[config.mk]
export PLATFORM = asap7
export DESIGN_NAME = piezo_alert_ctrl
export DESIGN_NICKNAME = d
export VERILOG_FILES = /design/src/rtl/piezo_alert_ctrl.sv
export SDC_FILE = /design/constraint.sdc
export NUM_CORES = 1
export LEC_CHECK = 0
export BUFFER_PORTS_ARGS = -buffer_cell BUFx2_ASAP7_75t_R
export CAP_MARGIN = 25
export CORE_MARGIN = 0.75
export CORE_UTILIZATION = 53
export CORNER = TC
export DETAILED_ROUTE_END_ITERATION = 7
export PLACE_DENSITY = 0.8
export SLEW_MARGIN = 20
export SYNTH_ARGS = -nofsm -noshare
export SYNTH_HDL_FRONTEND = slang
export SYNTH_SLANG_ARGS = --single-unit
[constraint.sdc]
# times in ps, capacitances in fF
create_clock -name clk -period 350 [get_ports clk]
set_input_delay 70 -clock clk [delete_from_list [all_inputs] [get_ports clk]]
set_output_delay 70 -clock clk [all_outputs]
set_load 1 [all_outputs]
[src/rtl/piezo_alert_ctrl.sv]
// rtl/piezo_alert_ctrl.sv - alert conditioning (debounce, hysteresis, hold) ahead of the piezo driver
// Define BATT_LATCH_EN to make batt_low sticky until reset.
module piezo_alert_ctrl #(
    parameter logic [11:0] BATT_LOW_TH = 12'h800,
    parameter logic [11:0] BATT_HYST   = 12'h040,
    parameter logic [3:0]  BATT_CNT    = 4'd8,
    parameter logic [10:0] SPD_TH      = 11'd900,
    parameter logic [19:0] OVR_HOLD    = 20'd1_000_000
) (
    input  logic        clk,
    input  logic        rst_n,
    input  logic        vld,
    input  logic [11:0] batt,
    input  logic [10:0] lft_spd,
    input  logic [10:0] rght_spd,
    input  logic        en_steer_in,
    output logic        en_steer,
    output logic        ovr_spd,
    output logic        batt_low,
    output logic        steer_en_clr_tmr
);

    typedef enum logic [1:0] {
        ST_OK      = 2'd0,
        ST_LOW_PND = 2'd1,
        ST_LOW     = 2'd2,
        ST_OK_PND  = 2'd3
    } batt_st_e;

    batt_st_e    st_q, st_d;
    logic [3:0]  cnt_q, cnt_d;
    logic [19:0] hold_q, hold_d;
    logic        en_steer_q;
    logic        ovr_q, ovr_d;
    logic        batt_low_q, batt_low_d;
    logic        any_prev_q;
    logic        clr_q, clr_d;
    logic        any_now;
    logic        over_smp;
    logic        batt_is_low;

    // -1024 has no positive 11-bit counterpart, so it saturates to 1023
    function automatic logic [10:0] spd_mag(input logic [10:0] s);
        if (!s[10])
            return s;
        if (s == 11'h400)
            return 11'h3FF;
        return (~s) + 11'd1;
    endfunction

    assign over_smp    = vld & ((spd_mag(lft_spd) > SPD_TH) | (spd_mag(rght_spd) > SPD_TH));
    assign batt_is_low = batt < BATT_LOW_TH;

`ifndef BATT_LATCH_EN
    logic [12:0] ok_th;
    logic        batt_is_ok;
    assign ok_th      = {1'b0, BATT_LOW_TH} + {1'b0, BATT_HYST};
    assign batt_is_ok = {1'b0, batt} >= ok_th;
`endif

    always_comb begin
        st_d  = st_q;
        cnt_d = cnt_q;
        if (vld) begin
            case (st_q)
                ST_OK: begin
                    if (batt_is_low) begin
                        if (BATT_CNT <= 4'd1) begin
                            st_d  = ST_LOW;
                            cnt_d = 4'd0;
                        end else begin
                            st_d  = ST_LOW_PND;
                            cnt_d = 4'd1;
                        end
                    end
                end
                ST_LOW_PND: begin
                    if (!batt_is_low) begin
                        st_d  = ST_OK;
                        cnt_d = 4'd0;
                    end else if (cnt_q + 4'd1 >= BATT_CNT) begin
                        st_d  = ST_LOW;
                        cnt_d = 4'd0;
                    end else begin
                        cnt_d = cnt_q + 4'd1;
                    end
                end
`ifdef BATT_LATCH_EN
                ST_LOW: begin
                    st_d  = ST_LOW;
                    cnt_d = 4'd0;
                end
                ST_OK_PND: begin
                    st_d  = ST_LOW;
                    cnt_d = 4'd0;
                end
`else
                ST_LOW: begin
                    if (batt_is_ok) begin
                        if (BATT_CNT <= 4'd1) begin
                            st_d  = ST_OK;
                            cnt_d = 4'd0;
                        end else begin
                            st_d  = ST_OK_PND;
                            cnt_d = 4'd1;
                        end
                    end
                end
                ST_OK_PND: begin
                    if (!batt_is_ok) begin
                        st_d  = ST_LOW;
                        cnt_d = 4'd0;
                    end else if (cnt_q + 4'd1 >= BATT_CNT) begin
                        st_d  = ST_OK;
                        cnt_d = 4'd0;
                    end else begin
                        cnt_d = cnt_q + 4'd1;
                    end
                end
`endif
                default: begin
                    st_d  = ST_OK;
                    cnt_d = 4'd0;
                end
            endcase
        end
    end

    assign batt_low_d = (st_d == ST_LOW) | (st_d == ST_OK_PND);

    // ovr_spd follows the pre-decrement count, so it drops one clock after the count hits 0
    assign hold_d = over_smp ? OVR_HOLD : ((hold_q != 20'd0) ? hold_q - 20'd1 : 20'd0);
    assign ovr_d  = over_smp | (hold_q != 20'd0);

    assign any_now = en_steer_q | ovr_q | batt_low_q;
    assign clr_d   = any_prev_q & ~any_now;

    always_ff @(posedge clk) begin
        if (!rst_n) begin
            st_q       <= ST_OK;
            cnt_q      <= 4'd0;
            hold_q     <= 20'd0;
            en_steer_q <= 1'b0;
            ovr_q      <= 1'b0;
            batt_low_q <= 1'b0;
            any_prev_q <= 1'b0;
            clr_q      <= 1'b0;
        end else begin
            st_q       <= st_d;
            cnt_q      <= cnt_d;
            hold_q     <= hold_d;
            en_steer_q <= en_steer_in;
            ovr_q      <= ovr_d;
            batt_low_q <= batt_low_d;
            any_prev_q <= any_now;
            clr_q      <= clr_d;
        end
    end

    assign en_steer         = en_steer_q;
    assign ovr_spd          = ovr_q;
    assign batt_low         = batt_low_q;
    assign steer_en_clr_tmr = clr_q;

endmodule

==> results by group, run 1 <==
Outcome
  – Status: complete, no violations

Clocking
  – Clock latency on the worst-skew pair: 49 ps
  – Setup bufs post-CTS: 0
  – CTS Buf Count: 5
  – TritonCTS clock tree: built
  – CTS Hold Bufs: 0
  – CTS Buffer Depth: 2
  – Clock transition at path regs: 27 ps
  – H-Tree Depth: 2
  – Clk sinks: 29
  – Post-CTS resize count: 0
  – Clk root buf: BUFx2

Worst setup path
  – R2r worst-path depth: 5
  – Crit Reg-Reg Startpoint: hold_q[1]
  – R2r endpoint: hold_q[3]
  – CP arrival: 357 ps
  – Req. time, crit path: 395 ps
  – Critical path cell sequence: AND4x2 -> AND3x4 -> AND5x2 -> AOI21x1 -> OA211x2
  – CP max stage delay: 69 ps
  – Setup CP Type: reg -> reg
  – R2R setup slack: 38 ps
  – Worst Path Max Fanout: 18
  – CP endpoint kind: register
  – Startpoint Class: register
  – Slowest-stage cell, CP: DFFHQNx1

Synthesis
  – Post-synth top cells: DFFHQNx1, INVx1, AND3x1, XNOR2x2, NOR2x1
  – Area share of the largest cell type after synthesis: 39.30%
  – Ys flop type: DFFHQNx1
  – Sequential area share after synthesis: 39.30%
  – Cell taking the most area after synthesis: DFFHQNx1
  – Post-synthesis register bit count: 29
  – Top-count cell post-synth: DFFHQNx1
  – Post-synth ARST share: 0%
  – Dominant cells by area after synthesis: DFFHQNx1, XNOR2x2, AND3x1, OA211x2, OA21x2
  – Cells after Synth: 153
  – Yosys warnings: 1
  – Mean Syn Cell Area: 0.1407 sq um
  – Synth Cell Area: 21.52 sq um
  – Post-synthesis net count: 191
  – Post-synth cell types: 30

Place
  – Global placement routability congestion: 0.5223
  – Post-DP HPWL: 273.2 um
  – Buffers on Ports: 35
  – Cell Area, Placed: 25.14 sq um

STA
  – RSZ-0062 raised after global routing: false
  – Peak Freq: 3206 MHz
  – Worst Tran Pin Value: 109.6 ps
  – Max-slew violation count: 0
  – Hold WS: 37.74 ps
  – Slew headroom: 65.76%
  – Final Cycle Share: 89.12%
  – Min Clock Period, post-route: 311.9 ps
  – Final Hold Viols: 0
  – Setup TNS: 0 ps
  – Final setup vio count: 0
  – Final Skew: 4.042 ps

Power
  – Net Switching: 0.1456 mW
  – Int Power: 0.3118 mW
  – Logic pwr share: 47.1%
  – Switching share of power: 31.84%
  – Sequential share of power: 41.1%
  – Cell leakage power: 21.26 nW
  – Maximum vdd drop: 6421 uV
  – Clock Power Share: 11.8%
  – Pwr dens: 17810 nW/um^2

GRT
  – Largest net degree at the start of global routing: 19
  – Total gr overflow: 0
  – First-pass GRT wire length: 611 um
  – Vias in the first global route: 1502
  – GRT Total Usage: 7.971%

Hold path
  – Hold Startpoint: en_steer_in
  – Worst hold path class: in -> reg
  – Hold Path Depth: 2
  – Hold Path End: en_steer

Detailed routing
  – DRC violations left: 0
  – Vias: 1510
  – Vias/cell: 6.345
  – First-pass detailed-route iteration total: 2
  – M4 WL: 30 um
  – M2 Wirelength: 137 um
  – Antenna Nets Post-Route: 0
  – Total wire length: 355 um
  – Highest metal used: M5
  – Initial DRC Count: 22
  – Wire per inst: 1.492 um
  – Routed wl M3: 175 um

Final layout
  – Multi-input gate area: 12.09 sq um
  – Area Overhead vs Synth: 19.38%
  – ANT cells: 0
  – Share of cells above drive strength 1: 48.96%
  – Fin area: 25.69 sq um
  – Final layout net count: 230
  – Sequential cell area: 8.456 sq um
  – Filler cell count in the final layout: 187

Floorplan
  – Die Footprint: 61.97 sq um
  – Initial Utilization: 54.85%
  – Die W: 7.872 um
  – Die Ht: 7.872 um
  – Row count: 23
  – Core Region: 39.23 sq um
  – Ports: 42

Flow run
  – Max-cap violations: 0
[metal layers]
layer,vias up,GRT usage (%)
M1,639,-
M6,0,0
M2,790,16.27
M4,13,3.709
M7,-,0
M5,0,3.176
M3,68,15.87
[cell type report]
class | instances | area share, %
Clock buffer | 7 | 2.157
Inverter | 14 | 2.384
Multi-Input combinational cell | 106 | 47.05
Sequential cell | 29 | 32.92
Tap cell | 46 | 5.221
Timing Repair Buffer | 36 | 10.27
[stage by stage]
step                setup slack [ps]  power, mW  util, %  instances
floorplan                      71.28     0.3853        -        153
global placement               44.28     0.4027    64.07        231
global route                   28.90     0.4738    65.48        238
detailed placement             41.75     0.4079    64.07        231
CTS                            38.72     0.4587    65.48        238
finish                         38.06     0.4575    65.48        238
[how the worst max path moves through the flow]
stage | from | endpoint | slack, ps | cells after the start
final | hold_q[1] | hold_q[3] | 38 | 5
after global routing | hold_q[1] | hold_q[10] | 29 | 5
after CTS | hold_q[1] | hold_q[5] | 39 | 5
after global placement | hold_q[1] | hold_q[11] | 44 | 5
after detailed placement | hold_q[1] | hold_q[11] | 42 | 5
after floorplan | hold_q[0] | hold_q[14] | 71 | 6
[state kept, by name, summed over array words and instances (netlist names)]
register and count:
steer_en_clr_tmr 1, hold_q 20, any_prev_q 1, ovr_spd 1, cnt_q 3, st_q 2, en_steer 1
[kinds of logic after synthesis]
logic type                count (synthesis)  share of synthesized area (%)
DFF                                      29                          39.30
and+or+nand+nor                          61                          29.07
xor gates and xnor gates                 10                          7.453
buffers and inverters                    18                          4.539
AOI/OAI and AO/OA                        35                          19.65
[layout by cell type, fill, tap and decap left out, types with 2 or more instances in the layout]
cell type / count
INVx1: 14
OA211x2: 7
AOI21x1: 6
AND3x1: 12
OR5x1: 5
XNOR2x2: 10
DFFHQNx1: 29
NOR2x1: 9
OR3x1: 2
AND3x2: 5
AND5x1: 3
BUFx2: 41
AND2x2: 7
NAND2x1: 3
AND4x1: 6
AO22x2: 5
OA21x2: 8
AO21x1: 4
AND4x2: 4
[critical path, delay by kind of cell, from the launching register on]
family           cells  cell delay (ps)
AND/OR/NAND/NOR      3              137
AO/OA/AOI/OAI        2              100
flip-flops           1               69
[power groups by stage]
| stage | Combinational, mW | Clock (mW) | Sequential (mW) |
|---|---|---|---|
| after detailed placement | 0.215 | 0 | 0.192 |
| after global placement | 0.212 | 0 | 0.191 |
| after CTS | 0.216 | 0.0545 | 0.188 |
| after floorplan | 0.196 | 0 | 0.190 |
| after global routing | 0.226 | 0.0579 | 0.190 |
| final | 0.216 | 0.0540 | 0.188 |
Power figures use the tool's default switching activity.
==> run 2, diff against run 1 <==
--- a/config.mk
+++ b/config.mk
@@ -12,4 +12,5 @@
 export CORNER = TC
 export DETAILED_ROUTE_END_ITERATION = 7
+export GPL_TIMING_DRIVEN = 0
 export PLACE_DENSITY = 0.8
 export SLEW_MARGIN = 20
==> constraint.sdc (replaced) <==
# times in ps, capacitances in fF
create_clock -name clk -period 350 [get_ports clk]
set_input_delay 52.5 -clock clk [delete_from_list [all_inputs] [get_ports clk]]
set_output_delay 52.5 -clock clk [all_outputs]
set_load 1 [all_outputs]
==> run 2 against run 1 <==
Compared with the run above:
- first-iteration DRC count increased by 41%
- sequential power about the same
- combinational power about the same
- global-route usage increased by 0.058 points
- maximum frequency increased by 2.1%
- die area unchanged
- sequential cell count unchanged
- sequential share of layout area decreased by 0.62 points
==> results by group, run 2 (same netlist as run 1, synthesis figures left out) <==
Final layout
  – Commonest non-fill, non-tap cell in the layout: BUFx2
  – Share of cells above drive strength 1: 49.74%
  – Area Overhead vs Synth: 21.68%
  – Commonest non-fill, non-tap cells in the layout: BUFx2, DFFHQNx1, INVx1
  – Register with the most flip-flops: hold_q
  – ANT cells: 0
  – Final layout net count: 232
  – Post-route core utilization: 66.74%
  – Max reg flops: 20
  – Biggest regs: hold_q: 20 flops, cnt_q: 3 flops, st_q: 2 flops

Power
  – Maximum vdd drop: 7038 uV
  – Cell leakage power: 22.00 nW
  – Pwr dens: 18290 nW/um^2

Clocking
  – Clk sinks: 29
  – CTS Hold Bufs: 0
  – CTS Buffer Depth: 2
  – Post-CTS resize count: 0
  – CTS Buf Count: 5
  – Clk root buf: BUFx2
  – Clock latency on the worst-skew pair: 50 ps
  – H-Tree Depth: 2
  – Clock transition at path regs: 28 ps
  – TritonCTS clock tree: built
  – Setup bufs post-CTS: 0

GRT
  – Grt M4 use: 3.569%
  – Vias in the first global route: 1570
  – GRT Total Usage: 8.030%
  – M3 Track Usage GR: 16.25%
  – Global Route M2 Usage: 16.17%
  – Largest net degree at the start of global routing: 11
  – Total gr overflow: 0
  – First-pass GRT wire length: 620 um
  – Gr busiest metal: M3

STA
  – Peak Freq: 3274 MHz
  – Worst Tran Pin Value: 62.48 ps
  – Final setup vio count: 0
  – Setup TNS: 0 ps
  – Final Hold Viols: 0
  – Final Cycle Share: 87.28%
  – Slew headroom: 80.47%
  – Max-slew violation count: 0
  – RSZ-0062 raised after global routing: false
  – Final Skew: 4.933 ps
  – Min Clock Period, post-route: 305.5 ps

Flow run
  – Max-cap violations: 0

Place
  – Buffers on Ports: 34
  – Global placement routability congestion: 0.5262
  – Post-DP HPWL: 285.1 um

Worst setup path
  – Slowest-stage cell, CP: DFFHQNx1
  – Critical path cell sequence: AND4x2 -> AND3x4 -> AND5x2 -> AOI21x1 -> BUFx6f -> AO22x2
  – Startpoint Class: register
  – Crit Reg-Reg Startpoint: hold_q[0]
  – Top delay family on crit path: simple AND/OR/NAND/NOR gates
  – Worst Setup SP: hold_q[0]
  – Worst Setup EP: hold_q[6]
  – Setup CP Type: reg -> reg
  – CP max stage delay: 73 ps
  – Worst Path Max Fanout: 10
  – Number of cells on the critical path: 6
  – CP endpoint kind: register
  – R2R setup slack: 45 ps
  – Worst path buffer plus inverter count: 1
  – R2r worst-path depth: 6
  – CP arrival: 351 ps
  – Req. time, crit path: 396 ps
  – R2r endpoint: hold_q[6]

Floorplan
  – Die W: 7.872 um
  – Initial Utilization: 54.85%
  – Die Footprint: 61.97 sq um
  – Core Region: 39.23 sq um
  – Die Ht: 7.872 um
  – Ports: 42
  – Row count: 23

Detailed routing
  – Wire per inst: 1.515 um
  – Vias: 1535
  – Vias/cell: 6.369
  – Antenna Nets Post-Route: 0
  – First-pass detailed-route iteration total: 2
  – DRC violations left: 0
  – Initial DRC Count: 31
  – Total wire length: 365 um

Hold path
  – Worst hold path class: in -> reg

Outcome
  – Status: complete, no violations
[run 2: changes by cell type in the layout (fill, tap and decap cells not counted)]
| cell | change |
|---|---|
| BUFx6f | +1 |
| BUFx2 | +2 |
| BUFx3 | -1 |
| BUFx4f | -1 |
| BUFx10 | +2 |
[run 2: worst register-to-register path, stage by stage, from the launching register on]
cell	delay (ps)
DFFHQNx1	73
AND4x2	57
AND3x4	37
AND5x2	47
AOI21x1	28
BUFx6f	32
AO22x2	28
[run 2: per-stage QoR]
stage	cells	hold slack [ps]	instance area (sq um)	setup WS (ps)	power [mW]
after floorplan	153	55.06	21.52	71.28	0.3853
after global placement	233	57.05	25.34	56.03	0.4045
after detailed placement	233	57.08	25.34	51.24	0.4088
after CTS	241	16.78	26.19	46.12	0.4803
after global routing	241	12.61	26.19	35.90	0.4952
final	241	18.18	26.19	44.53	0.4790
[run 2: worst min-delay path by stage]
stage | from | end | slack, ps | cells past startpoint
after floorplan | rst_n | steer_en_clr_tmr | 55 | 1
after global placement | any_prev_q | steer_en_clr_tmr | 57 | 2
after detailed placement | any_prev_q | steer_en_clr_tmr | 57 | 2
after CTS | en_steer_in | en_steer | 17 | 2
after global routing | en_steer_in | en_steer | 13 | 2
final | en_steer_in | en_steer | 18 | 2
[run 2: final cells by class]
cell class	count	area, sq um
Inverter	14	0.6124
Sequential cell	29	8.456
Multi-Input combinational cell	106	12.09
Buffer	4	0.3645
Timing Repair Buffer	34	2.479
Clock buffer	8	0.8456
Tap cell	46	1.341
Fill cell	184	13.05
[run 2: layer usage]
layer | routed length [um] | part of all wire (%) | vias to the layer above
M7 | 0 | 0 | -
M1 | - | - | 644
M3 | 184 | 50 | 87
M6 | 0 | 0 | 0
M5 | 12 | 3.3 | 0
M2 | 132 | 36 | 789
M4 | 35 | 9.6 | 15
[run 2: report_power, final]
| group | internal [mW] | switching, mW | total [mW] | leakage, nW |
|---|---|---|---|---|
| sequential | 0.156 | 0.0326 | 0.189 | 6.50 |
| clock | 0.0411 | 0.0331 | 0.0741 | 1.02 |
| combinational | 0.134 | 0.0819 | 0.216 | 14.5 |
| total | 0.331 | 0.148 | 0.479 | 22.0 |
==> run 3, diff against run 2 <==
--- a/config.mk
+++ b/config.mk
@@ -8,10 +8,12 @@
 export BUFFER_PORTS_ARGS = -buffer_cell BUFx2_ASAP7_75t_R
 export CAP_MARGIN = 25
+export CELL_PAD_IN_SITES_DETAIL_PLACEMENT = 1
+export CELL_PAD_IN_SITES_GLOBAL_PLACEMENT = 1
 export CORE_MARGIN = 0.75
-export CORE_UTILIZATION = 53
+export CORE_UTILIZATION = 42
 export CORNER = TC
 export DETAILED_ROUTE_END_ITERATION = 7
 export GPL_TIMING_DRIVEN = 0
-export PLACE_DENSITY = 0.8
+export PLACE_DENSITY_LB_ADDON = 0.1
 export SLEW_MARGIN = 20
 export SYNTH_ARGS = -nofsm -noshare
==> constraint.sdc (replaced) <==
# times in ps, capacitances in fF
create_clock -name clk -period 350 [get_ports clk]
set_input_delay 35 -clock clk [delete_from_list [all_inputs] [get_ports clk]]
set_output_delay 35 -clock clk [all_outputs]
set_load 1 [all_outputs]
==> run 3 against run 2 <==
Compared with the run above:
- clock skew increased by 0.22 ps
- first-iteration DRC count is 58% lower
- sequential share of layout area down 0.30 points
- via count grew 3.6%
- final cell count grew 2.9%
- cell area rose by 0.95%
- combinational power about the same
- non-clock buffer count is 1 higher
- sequential power hardly changed
- highest routed layer unchanged
==> results by group, run 3 (same netlist as run 1, synthesis figures left out) <==
STA
  – RSZ-0062 raised after global routing: false
  – Slew headroom: 79.24%
  – Max-slew violation count: 0
  – Worst Tran Pin Value: 66.45 ps
  – Final Cycle Share: 87.63%
  – Setup TNS: 0 ps
  – Peak Freq: 3261 MHz
  – Final Skew: 5.154 ps
  – Final setup vio count: 0
  – Min Clock Period, post-route: 306.7 ps
  – Final Hold Viols: 0

Floorplan
  – Die Ht: 8.658 um
  – Ports: 42
  – Initial Utilization: 43.01%
  – Die W: 8.658 um
  – Die Footprint: 74.96 sq um
  – Core Region: 50.04 sq um
  – Row count: 26

GRT
  – Total gr overflow: 0
  – First-pass GRT wire length: 693 um
  – Largest net degree at the start of global routing: 11
  – Vias in the first global route: 1696
  – GRT Total Usage: 7.096%

Clocking
  – CTS Hold Bufs: 1
  – TritonCTS clock tree: built
  – H-Tree Depth: 2
  – CTS Buffer Depth: 2
  – CTS Buf Count: 5
  – Setup bufs post-CTS: 0
  – Clock transition at path regs: 30 ps
  – Post-CTS resize count: 0
  – Clock latency on the worst-skew pair: 50 ps
  – Clk root buf: BUFx2
  – Clk sinks: 29

Final layout
  – ANT cells: 0
  – Biggest regs: hold_q: 20 flops, cnt_q: 3 flops, st_q: 2 flops
  – Max reg flops: 20
  – Final layout net count: 233
  – Area Overhead vs Synth: 22.83%
  – Register with the most flip-flops: hold_q
  – Commonest non-fill, non-tap cell in the layout: BUFx2
  – Finished Layout Cells: 248
  – Share of cells above drive strength 1: 50.00%
  – Commonest non-fill, non-tap cells in the layout: BUFx2, DFFHQNx1, INVx1

Worst setup path
  – Req. time, crit path: 397 ps
  – CP max stage delay: 73 ps
  – CP arrival: 353 ps
  – Setup CP Type: reg -> reg
  – Startpoint Class: register
  – Worst path buffer plus inverter count: 1
  – Top delay family on crit path: simple AND/OR/NAND/NOR gates
  – CP endpoint kind: register
  – Slowest-stage cell, CP: DFFHQNx1
  – Worst Path Max Fanout: 10
  – Critical path cell sequence: AND4x2 -> AND3x4 -> AND5x2 -> AOI21x1 -> BUFx6f -> AO22x2

Power
  – Maximum vdd drop: 3208 uV
  – Cell leakage power: 22.07 nW
  – Pwr dens: 18230 nW/um^2

Detailed routing
  – Vias: 1590
  – Wire per inst: 1.657 um
  – Antenna Nets Post-Route: 0
  – Total wire length: 411 um
  – Vias/cell: 6.411
  – First-pass detailed-route iteration total: 2
  – Initial DRC Count: 13
  – DRC violations left: 0

Place
  – Buffers on Ports: 34
  – Global placement routability congestion: 0.5229
  – Placed cells: 239
  – Post-DP HPWL: 331.5 um

Outcome
  – Status: complete, no violations

Flow run
  – Max-cap violations: 0

Hold path
  – Worst hold path class: in -> reg
## run 3: path summary, 6_finish.rpt
check	slack (ps)	start	endpoint	cells past startpoint
setup / recovery	43	hold_q[0]	hold_q[6]	6
hold / removal	4	rst_n	steer_en_clr_tmr	2
setup reg to reg	43	hold_q[0]	hold_q[6]	6
hold reg to reg	56	any_prev_q	steer_en_clr_tmr	2
## run 3: worst reg2reg max path: stages, from the launching register on
cell and delay (ps):
DFFHQNx1 73, AND4x2 57, AND3x4 37, AND5x2 48
AOI21x1 29, BUFx6f 33, AO22x2 29
## run 3: report_power, final
part           total (mW)  leakage (nW)  internal, mW  switching, mW
logic               0.218          14.5         0.134         0.0836
clock network      0.0750          1.02        0.0411         0.0340
registers           0.189          6.50         0.156         0.0328
total               0.482          22.1         0.331          0.150
## run 3: stage by stage
step / power, mW / hold slack, ps / setup WS, ps / util, % / area [sq um]
after detailed placement: 0.4114 / 57.21 / 47.19 / 50.99 / 25.52
after global routing: 0.4989 / 1.584 / 35.49 / 52.83 / 26.43
after global placement: 0.4062 / 56.35 / 52.86 / 50.99 / 25.52
after floorplan: 0.3853 / 37.56 / 71.28 / - / 21.52
final: 0.4819 / 4.273 / 43.31 / 52.83 / 26.43
after CTS: 0.4836 / 4.227 / 42.71 / 52.83 / 26.43
## run 3: per-layer routing
metal  vias to the layer above  routed length (um)  global-route usage, %
M4                          19                  30                  3.597
M3                          74                 207                  14.90
M2                         851                 161                  13.16
M5                           0                  13                  2.749
M6                           0                   0                      0
M7                           -                   0                      0
M1                         646                   -                      -
## run 3: area by class of cell
type	instances	area, sq um
Buffer	4	0.3645
Inverter	14	0.6124
Multi-Input combinational cell	106	12.09
Fill cell	355	23.61
Clock buffer	8	0.8456
Sequential cell	29	8.456
Timing Repair Buffer	35	2.552
Tap cell	52	1.516
